$ cat src/rtl/spi16_master.sv
// 16-bit full-duplex SPI master: SCLK = clk/32, idles high, MOSI launched on falls,
// MISO sampled just before each rise. done is sticky until the next accepted wrt.
module spi16_master (
  input  logic        clk,
  input  logic        rst,
  input  logic        wrt,
  input  logic [15:0] cmd,
  output logic        done,
  output logic [15:0] rd_data,
  output logic        SS_n,
  output logic        SCLK,
  output logic        MOSI,
  input  logic        MISO
);

  typedef enum logic [1:0] {IDLE, FRONT, SHIFT, BACK} state_t;

  state_t      state_q, state_d;
  logic [15:0] shft_q, shft_d;
  logic [4:0]  div_q, div_d;
  logic [4:0]  bit_cnt_q, bit_cnt_d;
  logic        miso_smpl_q, miso_smpl_d;
  logic        done_q, done_d;

  always_ff @(posedge clk or posedge rst) begin
    if (rst) begin
      state_q     <= IDLE;
      shft_q      <= 16'h0000;
      div_q       <= 5'd0;
      bit_cnt_q   <= 5'd0;
      miso_smpl_q <= 1'b0;
      done_q      <= 1'b0;
    end else begin
      state_q     <= state_d;
      shft_q      <= shft_d;
      div_q       <= div_d;
      bit_cnt_q   <= bit_cnt_d;
      miso_smpl_q <= miso_smpl_d;
      done_q      <= done_d;
    end
  end

  always_comb begin
    state_d     = state_q;
    shft_d      = shft_q;
    div_d       = div_q;
    bit_cnt_d   = bit_cnt_q;
    miso_smpl_d = miso_smpl_q;
    done_d      = done_q;
    case (state_q)
      IDLE: begin
        if (wrt) begin
          shft_d    = cmd;
          div_d     = 5'b10111;
          bit_cnt_d = 5'd0;
          done_d    = 1'b0;
          state_d   = FRONT;
        end
      end
      FRONT: begin
        div_d = div_q + 5'd1;
        if (div_q == 5'b11111) state_d = SHIFT;
      end
      SHIFT: begin
        div_d = div_q + 5'd1;
        if (div_q == 5'b01111) miso_smpl_d = MISO;
        // Shift coincides with the SCLK fall; the last shift parks div so SCLK stays high.
        if (div_q == 5'b11111) begin
          shft_d    = {shft_q[14:0], miso_smpl_q};
          bit_cnt_d = bit_cnt_q + 5'd1;
          if (bit_cnt_q == 5'd15) begin
            div_d   = 5'b11111;
            state_d = BACK;
          end
        end
      end
      BACK: begin
        done_d  = 1'b1;
        state_d = IDLE;
      end
      default: state_d = IDLE;
    endcase
  end

  assign SS_n    = (state_q == IDLE);
  assign SCLK    = ((state_q == FRONT) || (state_q == SHIFT)) ? div_q[4] : 1'b1;
  assign MOSI    = shft_q[15];
  assign rd_data = shft_q;
  assign done    = done_q;

endmodule
$ cat config.mk
export PLATFORM = ihp-sg13g2
export DESIGN_NAME = spi16_master
export DESIGN_NICKNAME = d
export VERILOG_FILES = /design/src/rtl/spi16_master.sv
export SDC_FILE = /design/constraint.sdc
export NUM_CORES = 1
export LEC_CHECK = 0
export BUFFER_PORTS_ARGS = -buffer_cell sg13g2_buf_4
export CORE_MARGIN = 20
export CORE_UTILIZATION = 58
export DETAILED_ROUTE_END_ITERATION = 6
export PLACE_DENSITY_LB_ADDON = 0.15
export SLEW_MARGIN = 25
export SYNTH_ARGS = -nofsm -noshare
export SYNTH_HDL_FRONTEND = slang
export SYNTH_SLANG_ARGS = --single-unit
$ cat constraint.sdc
create_clock -name clk -period 2.2 [get_ports clk]
set_input_delay 0.22 -clock clk [delete_from_list [all_inputs] [get_ports clk]]
set_output_delay 0.22 -clock clk [all_outputs]
set_load 0.02 [all_outputs]
== After elaboration in Yosys (flattened, before gate mapping) ==
Index checks and enable logic that the tools add are counted.
Word-level totals
  bits of input ports: 20
  output and inout bits: 20
  flip-flop bits (word level): 30
Cells by class
  $add $sub $neg: 2
  muxes and demuxes: 18
  equal/unequal tests: 10
  reduce and logical (&&, ||, !) cells: 10
Operators with widths (number)
  $mux 16: 2
  $pmux 16 s2: 1
  $mux 5: 5
  $pmux 5 s3: 1
  $add 5x1->5 const B: 2
  $eq 5x4->1 const B: 2
  $pmux 5 s2: 1
  $mux 2: 4
  $ne 2x2->1 const B: 4
  $pmux 2 s4: 1
  $reduce_and 2->1: 3
  $eq 5x5->1 const B: 1
  $eq 2x2->1 const B: 2
  $reduce_and 4->1: 1
  $reduce_bool 2->1: 2
  $reduce_and 3->1: 1
  $reduce_bool 3->1: 1
  $eq 2x1->1 const B: 1
  $logic_not 2->1: 1
  $mux 1: 2
  $pmux 1 s2: 1
  $logic_or 1x1->1: 1

== Longest topological paths before layout ==
Gate-level depths: netlist of run 1.
  depth after elaboration: 4
  mapped depth: 7

== Least setup slack after synthesis of run 1 ==
Ideal clock, no wire load.
  path type: reg-to-reg
  start: register div_q[0]
  end: register shft_q[10] (netlist: rd_data[10])
  arrival: 0.967 ns
  path slack: 1.114 ns
  stages on the path, launching flop included: 8
  clock period less this slack: 1.086 ns
  cell sequence: dfrbpq_1 -> nand4_1 -> buf_4 -> nor3_2 -> nor2_2 -> buf_8 -> buf_16 -> mux2_1
Between the ends
  longest elaborated chain between the ends: 3
Ends and longest elaborated chain
  from (decl): line 20  | logic [4:0] div_q, div_d;
  from (signal assigned): line 36  | div_q <= div_d;
  $eq 5x5->1: line 68  | if (div_q == 5'b11111) begin
  $ne 2x2->1 (no line)
  $reduce_and 3->1 (no line)
  to (signal assigned): line 35  | shft_q <= shft_d;
  to (decl): line 19  | logic [15:0] shft_q, shft_d;
Every way passes these cells.
A chain may end at the register's enable or synchronous reset.

== Final worst setup path of run 1 ==
  start: register state_q[1]
  end: register shft_q[6] (netlist: rd_data[6])
Between the ends
  longest elaborated chain between the ends: 3
Ends and longest elaborated chain
  from (decl): line 18  | state_t state_q, state_d;
  from (signal assigned): line 34  | state_q <= state_d;
  $eq 2x2->1 / $logic_not 2->1 (equally long branches): line 50  | case (state_q)
  $ne 2x2->1 (no line) / $reduce_bool 2->1 (equally long branches)
  $reduce_and 3->1 (no line)
Parallel ways exist; a longest one is shown, timed or not.

==> results_dict.tcl, run 1 <==
set metrics [dict create \
    ys_seq_area_share_pct 49.5 \
    yosys-top-cells-area "dfrbpq_1 (49%), mux2_1 (21%), a21oi_1 (3.1%), nor2_1 (2.7%), a21o_1 (2.6%)" \
    grt_pass1_wl_mm 8.51 \
    wl_metal4_um 205 \
    cts_tree "done" \
    slew_headroom_pct 88.9 \
    via_per_inst 6.12 \
    hold_viol_final 0 \
    cts_hold_buffers 0 \
    rsz0062_at_grt "no" \
    power_frac_comb_pct 34.6 \
    setup-tns-final_ns 0 \
    cts_setup_buffers 0 \
    start_util_pct 61.4 \
    drive_gt1_share_pct 24.4 \
    postLayoutCoreUtil_pct 75.3 \
    yosys_warnings 1 \
    synth_area_sq_um 2970 \
    fin_crit_ns 1.46 \
    postRouteAntennaNets 0 \
    cts_sinks 30 \
    p_switching_uw 591 \
    grt_use_total_pct 6.48 \
    critPathKind "register to register" \
    place.gp.congestion 0.490 \
    ir_worst_vdd_uv 2370 \
    yosysUniqueCellTypes 26 \
    taps 0 \
    critPathRequiredTime_ns 2.30 \
    yosysTopAreaCell "dfrbpq_1" \
    avgRoutedWirePerCell_um 26.2 \
    post_cts_resized 0 \
    antenna_found_initial 0 \
    synth_xor_area_share_pct 0.489 \
    final-max-slew-violation-count 0 \
    clkPwrFrac_pct 12.8 \
    placementRows 18 \
    seqPwrFrac_pct 52.7 \
    vias 1280 \
    metal2_length_mm 2.84 \
    postSynthAreaPerCell_sq_um 19.2 \
    cts_buffer_depth 2 \
    grt_pass1_vias 1290 \
    htree_levels 3 \
    fp.dieH_um 112 \
    synth_mux_area_share_pct 20.8 \
    core_area_sq_um 4830 \
    drv_fanout 0 \
    p_per_area_nw_per_um2 598 \
    portBuffers 39 \
    numCtsBuffers 9 \
    ys.flop_type "dfrbpq_1" \
    skew_ns 0.00376 \
    synth_seq_cells 30 \
    n_antenna_cell 0 \
    cts.clk_slew.worst_paths_ns 0.04 \
    ioPinCount 40 \
    post-route-period-util_pct 66.4 \
    dr.pass1.iters 4 \
    synth_comb_area_leader "multiplexers" \
    insertion_delay_ns 0.22 \
    post-dp-hpwl_mm 4.33 \
    wl_metal3_mm 2.42 \
    end_kind "register" \
    maxCapViolations 0 \
    nets 229 \
    grt_max_degree 9 \
    syn_to_final_growth_pct 22.5 \
    worst_slew_pin_slew_ns 0.277 \
    detail_route.iter0.violations 110 \
    critical_path.max_fanout 8 \
    drcViolationCount 0 \
    synth_nets 175 \
    synth_top_area_share_pct 49.5 \
    crit_arrival_ns 1.56 \
    synth_simple_gate_area_share_pct 15.0 \
    synth_commonest_cells "mux2_1 (34), dfrbpq_1 (30), nor2_1 (11), a21oi_1 (10)" \
    cts-root-buf "buf_4" \
    swShare_pct 27.2 \
    dieArea_sq_um 12400 \
    status "finished, final reports clean" \
    routed_wl_mm 5.47 \
    cellLeakagePower_uw 0.107 \
    synthCells 155 \
    internal_power_uw 1580 \
    fill_cells 186 \
    synth_compound_area_share_pct 8.06 \
    gr-total-overflow 0 \
    finalSetupViolCount 0 \
    hp-class "input port to register" \
    cp-start-kind "register" \
    synth_most_common_cell "mux2_1" \
    die_w_um 112 \
    fmax_ghz 0.685 \
]
==> metal layers <==
metal   track usage [%]  share of wire (%)  up-vias
Metal1                -                  -      674
Metal2             16.8                 52      560
Metal3             10.0                 44       46
Metal4                0                3.7        0
Metal5                0                  0        -
==> power groups by stage <==
stage | sequential (uW) | clock, uW | combinational (uW)
after floorplan | 1200 | 0 | 423
after global placement | 1150 | 0 | 739
after detailed placement | 1150 | 0 | 756
after CTS | 1150 | 288 | 762
after global routing | 1170 | 310 | 817
final | 1150 | 277 | 751
==> sequential cells by signal, summed over array words and instances (netlist names) <==
| register | flops |
|---|---|
| state_q | 2 |
| done | 1 |
| bit_cnt_q | 5 |
| miso_smpl_q | 1 |
| rd_data | 16 |
| div_q | 5 |
==> path summary, 6_finish.rpt <==
check | start | end | slack (ns) | cells past startpoint
max | state_q[1]$_DFFE_PP0P_ | rd_data[6]$_DFFE_PP0P_ | 0.74 | 6
min | MISO | miso_smpl_q$_DFFE_PP0P_ | 0.20 | 2
max reg2reg | state_q[1]$_DFFE_PP0P_ | rd_data[6]$_DFFE_PP0P_ | 0.74 | 6
min reg2reg | miso_smpl_q$_DFFE_PP0P_ | miso_smpl_q$_DFFE_PP0P_ | 0.32 | 1
max in group asynchronous | rst | div_q[4]$_DFFE_PP0P_ | 1.39 | 4
min in group asynchronous | rst | rd_data[4]$_DFFE_PP0P_ | 0.28 | 2
==> layout by cell type (no fill, tap or decap), types with 6 or more instances in the layout <==
cell      instances
buf_1            14
buf_4            48
o21ai_1           8
a21oi_1          10
a21o_1            6
inv_1            10
nor2_1           11
dfrbpq_1         30
nand2_1           8
mux2_1           34
==> final cells by class <==
cell class | count | area [sq um] | area share, %
multi-input cells | 107 | 1320 | 36.2
flip-flops and latches | 30 | 1470 | 40.4
clock inverters | 2 | 10.9 | 0.299
clock buffers | 9 | 131 | 3.59
repair buffers | 53 | 668 | 18.4
inverters | 8 | 43.5 | 1.20
==> kinds of logic (layout without fill, tap and decap cells) <==
kind of cell | after synthesis | after routing
XOR/XNOR | 1 | 1
multiplexers | 34 | 34
buffers and inverters | 18 | 72
AND/OR/NAND/NOR | 48 | 48
flip-flops | 30 | 30
AO/OA/AOI/OAI | 24 | 24
==> per-stage QoR <==
step | worst slack, ns | cells | power [uW] | area, sq um | hold slack [ns]
final | 0.739 | 209 | 2170 | 3640 | 0.197
after global routing | 0.638 | 209 | 2300 | 3640 | 0.177
after CTS | 0.758 | 209 | 2200 | 3640 | 0.190
after detailed placement | 0.781 | 198 | 1910 | 3500 | 0.316
after global placement | 0.851 | 198 | 1890 | 3500 | 0.312
after floorplan | 1.11 | 155 | 1620 | 2970 | 0.298
==> worst max-delay path, cell delays in order (launching register included) <==
cell and delay [ns]:
dfrbpq_1 0.25, buf_1 0.19, nand2b_2 0.15, nor3_2 0.23
nor2_2 0.17, buf_1 0.19, mux2_1 0.17
No activity file was read; power rests on OpenSTA's default activity.
==> inputs of run 2 (changes only) <==
--- a/config.mk
+++ b/config.mk
@@ -5,9 +5,11 @@
 export SDC_FILE = /design/constraint.sdc
 export NUM_CORES = 1
 export LEC_CHECK = 0
+export ABC_AREA = 1
 export BUFFER_PORTS_ARGS = -buffer_cell sg13g2_buf_4
+export CORE_ASPECT_RATIO = 0.7
 export CORE_MARGIN = 20
-export CORE_UTILIZATION = 58
+export CORE_UTILIZATION = 49
 export DETAILED_ROUTE_END_ITERATION = 6
 export PLACE_DENSITY_LB_ADDON = 0.15
 export SLEW_MARGIN = 25
==> constraint.sdc (replaced) <==
create_clock -name clk -period 1.3 [get_ports clk]
set_input_delay 0.13 -clock clk [delete_from_list [all_inputs] [get_ports clk]]
set_output_delay 0.13 -clock clk [all_outputs]
set_load 0.02 [all_outputs]
==> run 2 against run 1 <==
Compared with the run above: final area fell by 1.4%; clock skew rose by 0.0010 ns; register-to-register slack got worse by 0.59 ns; cell count rose by 23%; fmax rose by 27%; non-clock buffer count rose by 4; critical path depth rose by 1; clock power rose by 70%.
==> results_dict.tcl, run 2 <==
set metrics [dict create \
    ioPinCount 40 \
    cts_setup_buffers 0 \
    cp_top_family "simple AND/OR/NAND/NOR gates" \
    fin_crit_ns 1.15 \
    finalSetupViolCount 0 \
    fp.dieH_um 104 \
    cp_cell_sequence "nand3_1 > nor3_2 > nand2_2 > nand2_2 > buf_1 > nand2_1 > o21ai_1" \
    min-delay-start "MISO" \
    antenna_found_initial 0 \
    reg2reg_from "div_q[0]$_DFFE_PP0P_" \
    taps 0 \
    cp-start-kind "register" \
    synth_most_common_cell "nand2_1" \
    insertion_delay_ns 0.22 \
    synth_nets 217 \
    hp-class "input port to register" \
    grt_use_total_pct 5.93 \
    routed_wl_mm 5.29 \
    placementRows 16 \
    start_util_pct 52.1 \
    avgRoutedWirePerCell_um 20.6 \
    grt_pass1_wl_mm 8.75 \
    synth_seq_cells 30 \
    power_frac_comb_pct 38.4 \
    crit_path_frequent_cell "nand2_2" \
    n_antenna_cell 0 \
    final_cell_mix "buf_4 (48), inv_1 (33), nand2_1 (33)" \
    yosys_warnings 1 \
    postSynthAreaPerCell_sq_um 14.5 \
    p_switching_uw 1240 \
    grt_max_degree 9 \
    grt_pass1_vias 1445 \
    crit_arrival_ns 1.23 \
    clkPwrFrac_pct 11.9 \
    dieArea_sq_um 13600 \
    nets 277 \
    r2r_end "rd_data[6]$_DFFE_PP0P_" \
    synthCells 197 \
    drcViolationCount 0 \
    slowest_stage "dfrbpq_1" \
    final-max-slew-violation-count 0 \
    numCtsBuffers 9 \
    holdPathEnd "miso_smpl_q$_DFFE_PP0P_" \
    post_cts_resized 0 \
    htree_levels 3 \
    maxCapViolations 0 \
    max_stage_delay_ns 0.22 \
    setup-tns-final_ns 0 \
    yosysUniqueCellTypes 19 \
    ys_seq_area_share_pct 51.5 \
    core_area_sq_um 5490 \
    internal_power_uw 2730 \
    largest_register_ffs 16 \
    yosys-top-cells-area "dfrbpq_1 (51%), nand2_1 (8.4%), a21oi_1 (8.3%), o21ai_1 (6.7%), inv_1 (5.9%)" \
    place.gp.congestion 0.514 \
    critPathKind "register to register" \
    cts_hold_buffers 0 \
    seqPwrFrac_pct 49.7 \
    fmax_ghz 0.872 \
    critical_path.max_fanout 8 \
    ir_worst_vdd_uv 8730 \
    cts.clk_slew.worst_paths_ns 0.04 \
    yosysTopAreaCell "dfrbpq_1" \
    swShare_pct 31.2 \
    ys.flop_type "dfrbpq_1" \
    postRouteAntennaNets 0 \
    post-dp-hpwl_mm 4.30 \
    r2r.worst_path.cells 7 \
    p_per_area_nw_per_um2 1110 \
    cts_tree "done" \
    detail_route.iter0.violations 42 \
    status "finished, final reports clean" \
    critPathRequiredTime_ns 1.39 \
    cellLeakagePower_uw 0.142 \
    synth_top_area_share_pct 51.5 \
    hold_depth 3 \
    via_per_inst 5.40 \
    synth_commonest_cells "nand2_1 (33), inv_1 (31), dfrbpq_1 (30), a21oi_1 (26), nor2_1 (23)" \
    postLayoutCoreUtil_pct 65.4 \
    syn_to_final_growth_pct 25.6 \
    critPathBufInv 1 \
    cts_buffer_depth 2 \
    drive_gt1_share_pct 22.2 \
    reg2reg_slack_ns 0.15 \
    vias 1388 \
    skew_ns 0.00481 \
    synth_area_sq_um 2860 \
    portBuffers 39 \
    fill_cells 284 \
    rsz0062_at_grt "no" \
    drv_fanout 0 \
    slew_headroom_pct 90.1 \
    hold_viol_final 0 \
    cts_sinks 30 \
    final_common_cell "buf_4" \
    worst_slew_pin_slew_ns 0.249 \
    die_w_um 131 \
    gr-total-overflow 0 \
    post-route-period-util_pct 88.2 \
    end_kind "register" \
    cts-root-buf "buf_4" \
    dr.pass1.iters 4 \
]
## run 2: cell types whose count changed after synthesis, sizes merged, moves of 3 or more
| cell | previous run | this run |
|---|---|---|
| nor4 | 5 | 0 |
| inv | 8 | 31 |
| nand3 | 3 | 9 |
| mux2 | 34 | 0 |
| nand2b | 6 | 3 |
| a21o | 6 | 0 |
| nor2 | 12 | 24 |
| o21ai | 8 | 21 |
| nand2 | 8 | 38 |
| nor3 | 6 | 3 |
| a21oi | 10 | 26 |
## run 2: worst reg2reg max path: stages (launching register included)
cell and delay [ns]:
dfrbpq_1 0.22, nand3_1 0.15, nor3_2 0.19, nand2_2 0.08, nand2_2 0.07, buf_1 0.19, nand2_1 0.08, o21ai_1 0.04
## run 2: cell families after synthesis
| family | Yosys count | share of synthesized area [%] |
|---|---|---|
| and+or+nand+nor | 79 | 22.3 |
| AOI/OAI and AO/OA | 47 | 14.9 |
| buffers and inverters | 39 | 10.3 |
| DFF | 30 | 51.5 |
| xor gates and xnor gates | 2 | 1.02 |
## run 2: how the worst max path moves through the flow
stage | start | end | depth (start not counted)
6_report | div_q[0]$_DFFE_PP0P_ | rd_data[6]$_DFFE_PP0P_ | 7
5_1_grt | div_q[0]$_DFFE_PP0P_ | rd_data[6]$_DFFE_PP0P_ | 7
4_1_cts | div_q[0]$_DFFE_PP0P_ | rd_data[6]$_DFFE_PP0P_ | 7
3_5_place_dp | div_q[0]$_DFFE_PP0P_ | rd_data[6]$_DFFE_PP0P_ | 7
3_3_place_gp | div_q[0]$_DFFE_PP0P_ | rd_data[6]$_DFFE_PP0P_ | 7
2_1_floorplan | div_q[0]$_DFFE_PP0P_ | rd_data[0]$_DFFE_PP0P_ | 7
## run 2: area by class of cell
cell class,instances,area (sq um),area share [%]
Inverter,31,169,4.70
Timing Repair Buffer,57,715,19.9
Sequential cell,30,1470,41.0
Clock buffer,9,131,3.64
Multi-Input combinational cell,128,1090,30.5
Clock inverter,2,10.9,0.303
## run 2: stage by stage
stage | area [sq um] | worst slack (ns) | power, uW | std cells | hold WS (ns)
after detailed placement | 3450 | 0.176 | 3510 | 246 | 0.292
final | 3590 | 0.154 | 3970 | 257 | 0.0888
after global routing | 3590 | 0.0101 | 4250 | 257 | 0.0703
after global placement | 3450 | 0.205 | 3470 | 246 | 0.284
after floorplan | 2860 | 0.342 | 2950 | 197 | 0.244
after CTS | 3590 | 0.159 | 4000 | 257 | 0.0782
## run 2: layer usage
metal / track usage (%) / vias up / routed length (um)
Metal1: - / 766 / -
Metal4: 0 / 0 / 78
Metal5: 0 / - / 0
Metal2: 15.6 / 606 / 2870
Metal3: 9.07 / 16 / 2350
## run 2: power groups by stage
stage	logic (uW)	registers [uW]	clock network, uW
finish	1520	1970	472
global route	1720	2010	521
CTS	1540	1970	487
detailed placement	1530	1980	0
global placement	1500	1970	0
floorplan	857	2090	0
==> inputs of run 3 (changes only) <==
--- a/config.mk
+++ b/config.mk
@@ -9,7 +9,7 @@
 export BUFFER_PORTS_ARGS = -buffer_cell sg13g2_buf_4
 export CORE_ASPECT_RATIO = 0.7
 export CORE_MARGIN = 20
-export CORE_UTILIZATION = 49
+export CORE_UTILIZATION = 40
 export DETAILED_ROUTE_END_ITERATION = 6
 export PLACE_DENSITY_LB_ADDON = 0.15
 export SLEW_MARGIN = 25
==> run 3 against run 2 <==
Compared with the run above: wire length grew 5.1%; non-clock buffer count rose by 4; clock skew rose by 0.00091 ns; fmax down 4.4%; critical endpoint is now rd_data[3]$_DFFE_PP0P_; highest routed layer unchanged.
==> results_dict.tcl, run 3 (synthesis gave the netlist of run 2 again) <==
set metrics [dict create \
    status "finished, final reports clean" \
    holdPathEnd "miso_smpl_q$_DFFE_PP0P_" \
    grt_use_total_pct 5.34 \
    cts_buffer_depth 2 \
    postLayoutCoreUtil_pct 56.0 \
    final_cell_mix "buf_4 (49), inv_1 (33), nand2_1 (33)" \
    ioPinCount 40 \
    detail_route.iter0.violations 55 \
    insertion_delay_ns 0.22 \
    via_per_inst 5.46 \
    grt_pass1_vias 1466 \
    postRouteAntennaNets 0 \
    start_util_pct 44.1 \
    worst_slew_pin_slew_ns 0.269 \
    portBuffers 39 \
    fp.dieH_um 111 \
    numCtsBuffers 9 \
    vias 1424 \
    reg2reg_slack_ns 0.10 \
    p_per_area_nw_per_um2 1110 \
    finalSetupViolCount 0 \
    rsz0062_at_grt "no" \
    antenna_found_initial 0 \
    htree_levels 3 \
    hold_depth 3 \
    final_common_cell "buf_4" \
    drv_fanout 0 \
    cts_hold_buffers 0 \
    fmax_ghz 0.834 \
    skew_ns 0.00572 \
    final-max-slew-violation-count 0 \
    hold_viol_final 0 \
    slew_headroom_pct 89.3 \
    cts_sinks 30 \
    cts-root-buf "buf_4" \
    finalInstanceArea_sq_um 3630 \
    die_w_um 141 \
    placementRows 17 \
    post-route-period-util_pct 92.3 \
    post-dp-hpwl_mm 4.45 \
    dr.pass1.iters 4 \
    core_area_sq_um 6480 \
    fin_crit_ns 1.20 \
    dieArea_sq_um 15600 \
    avgRoutedWirePerCell_um 21.3 \
    dp_slack_ns 0.121 \
    critical_path.max_fanout 8 \
    syn_to_final_growth_pct 27.0 \
    largest_register_ffs 16 \
    placed_area_sq_um 3480 \
    cts.clk_slew.worst_paths_ns 0.04 \
    nets 281 \
    max_stage_delay_ns 0.22 \
    cts_tree "done" \
    setup_slack_ns 0.101 \
    cts_setup_buffers 0 \
    cp_cell_sequence "nand3_1 > nor3_2 > nand2_2 > nand2_2 > buf_1 > nand2_2 > o21ai_1" \
    drive_gt1_share_pct 23.0 \
    taps 0 \
    routed_wl_mm 5.56 \
    drcViolationCount 0 \
    critPathKind "register to register" \
    gr-total-overflow 0 \
    hp-class "input port to register" \
    grt_pass1_wl_mm 8.84 \
    cellLeakagePower_uw 0.195 \
    crit_arrival_ns 1.29 \
    maxCapViolations 0 \
    n_antenna_cell 0 \
    critPathRequiredTime_ns 1.39 \
    ir_worst_vdd_uv 10700 \
    cp-start-kind "register" \
    r2r_end "rd_data[3]$_DFFE_PP0P_" \
    slowest_stage "dfrbpq_1" \
    grt_max_degree 9 \
    min-delay-start "MISO" \
    setup-tns-final_ns 0 \
    end_kind "register" \
    r2r.worst_path.cells 7 \
    place.gp.congestion 0.505 \
    reg2reg_from "div_q[0]$_DFFE_PP0P_" \
    crit_path_frequent_cell "nand2_2" \
]
[run 3: cell types whose count changed in the layout (fill, tap and decap cells not counted)]
cell   before  now
buf_4      48   49
buf_1      16   17
buf_2       1    3
[run 3: area by class of cell]
class                   instances  area (sq um)
clock buffers                   9           131
clock inverters                 2          10.9
fillers                       385          2850
inverters                      31           169
multi-input cells             128          1090
repair buffers                 61           755
flip-flops and latches         30          1470
[run 3: what timing repair did]
action | 4_1_cts | 5_1_grt
endpoints found under the hold margin | 0 | 0
setup endpoints to repair | 0 | 1
resized for setup | 0 | 1
[run 3: worst max-delay path by stage]
stage / startpoint / to / slack [ns] / depth (start not counted)
floorplan: div_q[0]$_DFFE_PP0P_ / rd_data[0]$_DFFE_PP0P_ / 0.34 / 7
detailed placement: state_q[1]$_DFFE_PP0P_ / rd_data[7]$_DFFE_PP0P_ / 0.12 / 9
global placement: div_q[0]$_DFFE_PP0P_ / rd_data[5]$_DFFE_PP0P_ / 0.20 / 7
CTS: state_q[1]$_DFFE_PP0P_ / rd_data[7]$_DFFE_PP0P_ / 0.10 / 9
global route: state_q[1]$_DFFE_PP0P_ / rd_data[7]$_DFFE_PP0P_ / 0.001 / 9
finish: div_q[0]$_DFFE_PP0P_ / rd_data[3]$_DFFE_PP0P_ / 0.10 / 7
[run 3: where the power goes]
group	switching [uW]	total, uW	internal, uW
clock	232	489	257
combinational	874	1550	673
sequential	161	1980	1820
total	1270	4010	2750
[run 3: per-layer routing]
metal	routed length (um)	GRT usage, %	part of all wire [%]	vias to the layer above
Metal4	17	0	0.31	0
Metal1	-	-	-	775
Metal3	2810	9.74	51	8
Metal5	0	0	0	-
Metal2	2730	11.8	49	641
[run 3: worst max-delay path: cells and delay by family (launching register included)]
kind,cells,cell delay [ns]
buf+inv,1,0.20
compound gates,1,0.05
simple gates,5,0.59
flops,1,0.22
[run 3: metrics by stage]
stage                     total power (uW)  hold WS [ns]  std cells
after detailed placement              3550         0.287        250
after global routing                  4290        0.0870        261
after CTS                             4060        0.0738        261
final                                 4010        0.0882        261
after floorplan                       2950         0.244        197
after global placement                3520         0.283        248
